<file path="src/rtl/exec_pkg.sv">
// Shared definitions for the execute-stage multiply/divide unit: operation
// encodings, controller states and a width-generic most-negative constant.
package exec_pkg;

  typedef enum logic [1:0] {
    MULU = 2'b00,
    MUL  = 2'b01,
    DIVU = 2'b10,
    DIV  = 2'b11
  } opT;

  typedef enum logic [1:0] {
    IDLE,
    RUN,
    FIX,
    DONE
  } stateT;

  // Widest operand the helper below can describe.
  localparam int unsigned MAX_WIDTH = 256;

  // Most-negative two's-complement value of the given width, right-aligned;
  // callers truncate to their own width.
  function automatic logic [MAX_WIDTH-1:0] mostNegative(input int unsigned width);
    return MAX_WIDTH'(1) << (width - 1);
  endfunction

endpackage

</file>
<file path="src/rtl/muldiv_step.sv">
// One iteration of the shared datapath: a shift/add multiply step or a
// restoring divide step on the 2*WIDTH accumulator. Purely combinational.
module muldiv_step #(
  parameter int WIDTH = 32
) (
  input  logic [2*WIDTH-1:0] acc,
  input  logic [WIDTH-1:0]   operand,
  input  logic               isDiv,
  output logic [2*WIDTH-1:0] nextAcc,
  output logic               quoBit
);

  logic [WIDTH:0]   mulSum;
  logic [WIDTH:0]   remShift;
  logic [WIDTH+1:0] trial;

  // Multiply: conditional add into the upper half, then shift right with the
  // carry. Divide: shift {rem, quo} left, keep the trial difference if it
  // did not go negative. The quotient bit is returned separately and the
  // accumulator LSB is left clear for the caller to merge it in.
  always_comb begin
    // NOTE: every output gets a default first so no path can leave one
    // unassigned, which would infer a latch.
    nextAcc = '0;
    quoBit  = 1'b0;

    mulSum   = {1'b0, acc[2*WIDTH-1:WIDTH]} + (acc[0] ? {1'b0, operand} : '0);
    remShift = acc[2*WIDTH-1:WIDTH-1];
    trial    = {1'b0, remShift} - {2'b00, operand};

    if (isDiv) begin
      quoBit  = ~trial[WIDTH+1];
      nextAcc = {(quoBit ? WIDTH'(trial) : remShift[WIDTH-1:0]), acc[WIDTH-2:0], 1'b0};
    end else begin
      nextAcc = {mulSum, acc[WIDTH-1:1]};
    end
  end

endmodule

</file>
<file path="src/rtl/exec_muldiv.sv">
// Iterative WIDTH-generic multiply/divide unit for the execute stage.
// Accept in IDLE, WIDTH iterations in RUN, sign fix-up and special cases in
// FIX, a one-cycle done pulse in DONE.
module exec_muldiv
  import exec_pkg::*;
#(
  parameter int WIDTH = 32
) (
  input  logic             clk,
  input  logic             reset,
  input  logic             start,
  input  logic [1:0]       op,
  input  logic [WIDTH-1:0] a,
  input  logic [WIDTH-1:0] b,
  input  logic             flush,
  output logic             busy,
  output logic             done,
  output logic             stall_out,
  output logic [WIDTH-1:0] result_hi,
  output logic [WIDTH-1:0] result_lo,
  output logic             div_zero
);

  localparam int               CNT_W     = $clog2(WIDTH);
  localparam logic [CNT_W-1:0] LAST_ITER = CNT_W'(WIDTH - 1);
  localparam logic [WIDTH-1:0] MOST_NEG  = WIDTH'(mostNegative(WIDTH));

  stateT              state;
  opT                 opReg;
  logic [CNT_W-1:0]   cnt;
  logic [2*WIDTH-1:0] acc;
  logic [WIDTH-1:0]   operand;
  logic [WIDTH-1:0]   aMag;
  logic               resSign;
  logic               remSign;
  logic               bZero;
  logic               overflow;

  logic               isDivReg;
  logic               isSignedIn;
  logic               isDivIn;
  logic               aNegIn;
  logic               bNegIn;
  logic [WIDTH-1:0]   aMagIn;
  logic [WIDTH-1:0]   bMagIn;

  logic [2*WIDTH-1:0] stepAcc;
  logic               stepQuoBit;
  logic [2*WIDTH-1:0] prodFix;
  logic [WIDTH-1:0]   quoFix;
  logic [WIDTH-1:0]   remFix;

  assign isDivReg  = (opReg == DIVU) || (opReg == DIV);
  assign stall_out = start & ~done;

  // Operand magnitudes and signs as seen at the acceptance edge.
  always_comb begin
    isSignedIn = op[0];
    isDivIn    = op[1];
    aNegIn     = isSignedIn & a[WIDTH-1];
    bNegIn     = isSignedIn & b[WIDTH-1];
    aMagIn     = aNegIn ? -a : a;
    bMagIn     = bNegIn ? -b : b;
  end

  muldiv_step #(.WIDTH(WIDTH)) uStep (
    .acc     (acc),
    .operand (operand),
    .isDiv   (isDivReg),
    .nextAcc (stepAcc),
    .quoBit  (stepQuoBit)
  );

  // Sign correction and special cases applied to the finished iteration.
  // Remainder for b == 0 is the original dividend, rebuilt from its
  // magnitude and sign. The MIN / -1 case also falls out of the magnitude
  // arithmetic; it is pinned explicitly so the result never depends on it.
  always_comb begin
    prodFix = resSign ? -acc : acc;
    quoFix  = resSign ? -acc[WIDTH-1:0] : acc[WIDTH-1:0];
    remFix  = remSign ? -acc[2*WIDTH-1:WIDTH] : acc[2*WIDTH-1:WIDTH];
    if (bZero) begin
      quoFix = '1;
      remFix = remSign ? -aMag : aMag;
    end
    if (overflow) begin
      quoFix = MOST_NEG;
      remFix = '0;
    end
  end

  // Controller, iteration counter, operand registers and result registers.
  // NOTE: sequential state uses non-blocking assignments only, so every
  // register samples the pre-edge values regardless of statement order.
  // NOTE: all state, datapath included, is cleared by reset so nothing ever
  // reads as X after power-up.
  always_ff @(posedge clk or negedge reset) begin
    if (!reset) begin
      state     <= IDLE;
      opReg     <= MULU;
      cnt       <= '0;
      acc       <= '0;
      operand   <= '0;
      aMag      <= '0;
      resSign   <= 1'b0;
      remSign   <= 1'b0;
      bZero     <= 1'b0;
      overflow  <= 1'b0;
      busy      <= 1'b0;
      done      <= 1'b0;
      result_hi <= '0;
      result_lo <= '0;
      div_zero  <= 1'b0;
    end else if (flush) begin
      state <= IDLE;
      busy  <= 1'b0;
      done  <= 1'b0;
    end else begin
      case (state)
        IDLE: begin
          done <= 1'b0;
          if (start) begin
            opReg    <= opT'(op);
            aMag     <= aMagIn;
            operand  <= isDivIn ? bMagIn : aMagIn;
            acc      <= {{WIDTH{1'b0}}, (isDivIn ? aMagIn : bMagIn)};
            resSign  <= aNegIn ^ bNegIn;
            remSign  <= aNegIn;
            bZero    <= isDivIn && (b == '0);
            overflow <= (op == DIV) && (a == MOST_NEG) && (b == '1);
            cnt      <= '0;
            busy     <= 1'b1;
            state    <= RUN;
          end
        end
        RUN: begin
          acc <= {stepAcc[2*WIDTH-1:1], stepAcc[0] | stepQuoBit};
          if (cnt == LAST_ITER) begin
            state <= FIX;
          end else begin
            cnt <= cnt + CNT_W'(1);
          end
        end
        FIX: begin
          if (isDivReg) begin
            result_hi <= remFix;
            result_lo <= quoFix;
            div_zero  <= bZero;
          end else begin
            {result_hi, result_lo} <= prodFix;
          end
          busy  <= 1'b0;
          done  <= 1'b1;
          state <= DONE;
        end
        DONE: begin
          done  <= 1'b0;
          state <= IDLE;
        end
        default: state <= IDLE;
      endcase
    end
  end

endmodule

</file>
<file path="config.mk">
export PLATFORM = ihp-sg13g2
export DESIGN_NAME = exec_muldiv
export DESIGN_NICKNAME = d
export VERILOG_FILES = /design/src/rtl/exec_pkg.sv /design/src/rtl/muldiv_step.sv /design/src/rtl/exec_muldiv.sv
export SDC_FILE = /design/constraint.sdc
export NUM_CORES = 1
export LEC_CHECK = 0
export BUFFER_PORTS_ARGS = -buffer_cell sg13g2_buf_2
export CAP_MARGIN = 5
export CORE_MARGIN = 30
export CORE_UTILIZATION = 46
export CTS_BUF_LIST = sg13g2_buf_16
export DETAILED_ROUTE_END_ITERATION = 6
export GPL_ROUTABILITY_DRIVEN = 1
export PLACE_DENSITY = 0.75
export SYNTH_ARGS = -nofsm -noshare
export SYNTH_HDL_FRONTEND = slang
export SYNTH_SLANG_ARGS = --single-unit
export TNS_END_PERCENT = 100
</file>
<file path="constraint.sdc">
create_clock -name clk -period 5.3 [get_ports clk]
set_clock_uncertainty 0.2 [all_clocks]
set_input_delay 0.795 -clock clk [delete_from_list [all_inputs] [get_ports clk]]
set_output_delay 0.795 -clock clk [all_outputs]
set_load 0.1 [all_outputs]
</file>
## After elaboration in Yosys (flattened, before gate mapping)

Cells that the tools add are included.

- Add/sub/neg operators: 9
- Equality and inequality tests: 13
- Multiplexer cells: 32
- Reduce and logical (&&, ||, !) cells: 17
- Bitwise operators: 8

Operators with widths:

| operator | number |
|---|---|
| $mux 32 | 15 |
| $mux 64 | 3 |
| $neg 32->32 | 5 |
| $pmux 64 s2 | 1 |
| $eq 32x32->1 const B | 2 |
| $neg 64->64 | 1 |
| $sub 33x32->34 | 1 |
| $add 32x33->33 | 1 |
| $logic_not 32->1 | 1 |
| $eq 2x2->1 const B | 5 |
| $mux 5 | 2 |
| $pmux 5 s2 | 1 |
| $reduce_and 3->1 | 3 |
| $pmux 2 s4 | 1 |
| $mux 2 | 3 |
| $ne 3x3->1 const B | 2 |
| $reduce_and 2->1 | 3 |
| $reduce_bool 3->1 | 2 |
| $add 5x1->5 const B | 1 |
| $eq 5x5->1 const B | 1 |
| $mux 1 | 4 |
| $ne 2x2->1 const B | 2 |
| $pmux 1 s2 | 2 |
| $reduce_and 4->1 | 1 |
| 10 further kinds | 16 |

- Input bits: 70
- Output and inout port bits: 68
- Bits in registers: 208
- Word-level logic and storage cells: 94

## Depth between registers and ports, before layout

- Depth after elaboration: 5
- Depth in mapped cells: 22
- Gate-level depth less buffers: 15

## By module

Synthesis repeated with hierarchy kept, for this count alone.

- Cells, all modules: 2697
- Area total of the unflattened synthesis: 34641.3 um^2

Modules (own cells, without submodules):

| module | cells an instance | instances | area each (um^2) | seq. area each (um^2) |
|---|---|---|---|---|
| exec_muldiv | 1774 | 1 | 25327.1 | 10140.7 |
| muldiv_step | 923 | 1 | 9314.2 | 0.0 |

## Least setup slack after synthesis

OpenSTA, ideal clock, no wires.

- Path type: input-to-reg
- Start point: input a[0]
- End point: register operand[31]
- Path slack: 1848 ps
- Data required time: 4972 ps
- Stages: 21
- Path buffers: 6
- Library setup time: 128 ps
- Arrival: 3123 ps
- Path through: buf_4 > or4_1 > buf_2 > nor4_2 > nand3b_1 > buf_2 > or4_1 > buf_1 > or3_1 > buf_1 > nor4_2 > nand3_1 > or3_1 > buf_2 > nor4_2 > nor2b_1 > nand2b_1 > a21oi_1 > nor2b_1 > a21oi_1 > o21ai_1

- Cells in the longest elaborated chain, start to end: 3

Ends and longest elaborated chain:

| element | RTL line | RTL |
|---|---|---|
| start: declaration | exec_muldiv.sv:13 | `input logic [WIDTH-1:0] a,` |
| $neg 32->32 | exec_muldiv.sv:62 | `aMagIn = aNegIn ? -a : a;` |
| $mux 32 | exec_muldiv.sv:62 |  |
| $mux 32 | exec_muldiv.sv:125 | `operand <= isDivIn ? bMagIn : aMagIn;` |
| end signal: assignment | exec_muldiv.sv:125 |  |
| end: declaration | exec_muldiv.sv:32 | `logic [WIDTH-1:0] operand;` |

No other way between the ends.
A chain may end at the register's enable or synchronous reset.

## Final worst setup path

- Start point: register acc[0]
- End point: register acc[61]

- Cells in the longest elaborated chain, start to end: 4

Ends and longest elaborated chain:

| element | RTL line | RTL |
|---|---|---|
| start: declaration | exec_muldiv.sv:31 | `logic [2*WIDTH-1:0] acc;` |
| start signal: assignment | exec_muldiv.sv:126 | `acc <= {{WIDTH{1'b0}}, (isDivIn ? aMagIn : bMagIn)};` |
| start signal: assignment | exec_muldiv.sv:137 | `acc <= {stepAcc[2*WIDTH-1:1], stepAcc[0] \| stepQuoBit};` |
| $mux 32 | muldiv_step.sv:27 | `mulSum = {1'b0, acc[2*WIDTH-1:WIDTH]} + (acc[0] ? {1'b0, operand} : '0);` |
| $add 32x33->33 | muldiv_step.sv:27 |  |
| $mux 64 | muldiv_step.sv:31 | `if (isDiv) begin` |
| $pmux 64 s2 | exec_muldiv.sv:119 | `case (state)` |

No other way between the ends.

==> results.json <==
{
  "outcome": "finished clean",
  "drc": 0,
  "dp_slack_ps": 1460,
  "switchingPower_mw": 1.90,
  "slew_headroom_pct": 70.8,
  "drv_fanout": 0,
  "endpoint_kind": "flip-flop",
  "gp_congestion": 0.552,
  "total_power_mw": 5.89,
  "synth-seq-area-share_pct": 30.4,
  "worstMarginPinSlew_ps": 733,
  "maxSlewViolCount": 0,
  "syn_to_final_growth_pct": 6.06,
  "worstReg2RegEnd": "acc[61]$_DFFE_PN0P_",
  "ys_ff_latch": 207,
  "dp_cells": 2680,
  "reg2regPathDepth": 18,
  "synth.distinct_cells": 33,
  "fin_cells": 2714,
  "vias": 18800,
  "place.detailed.hpwl_um": 67900,
  "drv_cap": 0,
  "nNetsFinal": 2783,
  "yosys.area_share.simple_pct": 23.8,
  "yosys_warnings": 1,
  "start_util_pct": 46.2,
  "syn-instance-count": 2612,
  "period_share_pct": 74.3,
  "antenna_found_initial": 0,
  "dieArea_mm2": 0.108,
  "num_rows": 71,
  "synth_nets": 2682,
  "clock_latency_ps": 260,
  "postSynthAreaPerCell_um2": 12.8,
  "final_antenna_net_count": 0,
  "rsz0062_at_grt": "false",
  "ir_worst_vdd_mv": 6.07,
  "yosysTopAreaCellShare_pct": 30.4,
  "post_cts_resized": 0,
  "well_tap_count": 0,
  "n_antenna_cell": 0,
  "leakagePower_nw": 2480,
  "cts_root_buf": "buf_16",
  "layout-drive-gt1-share_pct": 6.71,
  "crit_arrival_ps": 3870,
  "fillers": 4235,
  "clock_path_buffers": 3,
  "wl_um": 83400,
  "cp-start-kind": "flip-flop",
  "drt-vias-per-instance": 6.94,
  "cts_setup_buffers": 0,
  "io_buffers": 137,
  "max_freq_mhz": 254,
  "crit_required_ps": 5230,
  "cts_hold_buf": 0,
  "setup.worst_path.end": "acc[61]$_DFFE_PN0P_",
  "grt-ovfl-total": 0,
  "syn-cell-area_mm2": 0.0334,
  "pwr-share-seq_pct": 43.8,
  "p_per_area_mw_per_mm2": 167,
  "clock-sinks": 207,
  "ys_top_cells_by_area": "dfrbpq_1 30%, o21ai_1 9.1%, xnor2_1 8.9%, nand2_1 7.4%, buf_1 6.4%",
  "path_max_fanout": 8,
  "hold_violations": 0,
  "synth_top_cells_by_count": "341 x nand2_1, 333 x o21ai_1, 293 x buf_1",
  "clk_pin_slew_ps": 30,
  "yosysMostFrequentCell": "nand2_1",
  "comb_power_share_pct": 32.4,
  "swShare_pct": 32.3,
  "cts_max_level": 2,
  "grt_max_degree": 9,
  "setup_viol": 0,
  "synth_comb_area_leader": "simple AND/OR/NAND/NOR gates",
  "die_h_um": 329,
  "tns_ps": 0,
  "routedWlPerCell_um": 30.7,
  "timing.rr.start": "acc[0]$_DFFE_PN0P_",
  "cts_tree": "built",
  "hold_path_class": "reg -> reg",
  "clock_power_share_pct": 23.8,
  "final.min_clock_period_ps": 3940,
  "globalRouteTotalUtil_pct": 9.72,
  "synth-xor-area-share_pct": 12.4,
  "drt_pass1_iterations": 5,
  "synth_area_leader_cell": "dfrbpq_1",
  "core_mm2": 0.0721,
  "synth_compound_area_share_pct": 20.7,
  "grt_pass1_wl_um": 125000,
  "drtIter0Drc": 1347,
  "setup.worst_path.class": "reg -> reg",
  "synthFlopType": "dfrbpq_1",
  "fin_ws_ps": 1360,
  "cts_buffers": 31,
  "postLayoutCoreUtil_pct": 49.0,
  "crit_start": "acc[0]$_DFFE_PN0P_",
  "die_w_um": 329,
  "r2r_setup_slack_ps": 1360,
  "synthMuxAreaShare_pct": 2.99,
  "io_pins": 138,
  "p_int_mw": 3.99,
  "first_global_vias": 17900
}
==> worst max-delay path, stage by stage, from the launching register on <==
cell and delay, ps:
dfrbpq_1 360, buf_1 210, buf_1 170, buf_1 200, nand2_1 100, xnor2_1 140, a21oi_1 130, nand3_1 220
a221oi_1 250, nor4_1 150, nor4_1 240, a221oi_1 180, nand3b_1 180, and4_1 180, nor4_2 290, a221oi_1 290
xnor2_1 150, a22oi_1 90, o21ai_1 60
==> layout by cell type (no fill, tap or decap), drive strengths merged <==
cell type	n
xor2	81
nand4	29
nand3b	14
nor2b	35
a21oi	211
and2	27
xnor2	205
or4	17
nor3	45
nand2b	74
a22oi	67
inv	91
and4	5
buf	446
a21o	58
nor4	29
nand3	50
o21ai	333
or2	39
mux2	55
nand2	341
or3	22
dfrbpq	207
and3	12
nor2	185
a221oi	36
==> per-stage QoR <==
| stage | hold slack (ps) | cell area (µm²) |
|---|---|---|
| 2_1_floorplan | 62.5 | 33400 |
| 3_3_place_gp | 73.6 | 33900 |
| 3_5_place_dp | 74.9 | 33900 |
| 4_1_cts | 81.8 | 35400 |
| 5_1_grt | 92.7 | 35400 |
| 6_report | 78.1 | 35400 |
==> state kept, by name, summed over array words and instances (netlist names) <==
signal / count
bZero: 1
resSign: 1
result_lo: 32
operand: 32
opReg: 1
result_hi: 32
remSign: 1
div_zero: 1
done: 1
busy: 1
aMag: 32
cnt: 5
overflow: 1
acc: 64
state: 2
==> power by group through the flow <==
stage	combinational, mW	clock (mW)	sequential (mW)
CTS	1.87	1.40	2.57
global route	2.06	1.45	2.60
finish	1.91	1.40	2.58
detailed placement	1.86	0	2.59
global placement	1.82	0	2.58
floorplan	1.43	0	2.58
==> how the worst min path moves through the flow <==
stage                               from                   endpoint  cells past startpoint
4_1_cts             div_zero$_DFFE_PN0P_       div_zero$_DFFE_PN0P_                      2
2_1_floorplan       aMag[14]$_DFFE_PN0P_       aMag[14]$_DFFE_PN0P_                      2
3_3_place_gp   result_hi[19]$_DFFE_PN0P_  result_hi[19]$_DFFE_PN0P_                      2
5_1_grt        result_hi[19]$_DFFE_PN0P_  result_hi[19]$_DFFE_PN0P_                      2
3_5_place_dp        div_zero$_DFFE_PN0P_       div_zero$_DFFE_PN0P_                      2
6_report            div_zero$_DFFE_PN0P_       div_zero$_DFFE_PN0P_                      2
==> cells by family after synthesis <==
family                    after synthesis
muxes                                  55
xor gates and xnor gates              286
DFF                                   207
AOI/OAI and AO/OA                     705
and+or+nand+nor                       924
buffers and inverters                 435
==> area by class of cell <==
cell class	count	area, µm²	share of cell area, %
inverter	90	490	1.38
multi-input combinational	1970	20000	56.5
sequential	207	10100	28.7
clock inverter	1	5.44	0.0154
clock buffer	33	1500	4.23
timing repair buffer	413	3250	9.18
==> metal layers <==
layer	global-route usage, %	vias to the layer above	routed length, µm	part of all wire [%]
Metal3	15.7	944	37600	45
Metal2	23.2	8767	39300	47
Metal1	-	9106	-	-
Metal4	0.748	10	6450	7.7
Metal5	0	-	65	0.078
Power figures use the tool's default switching activity.
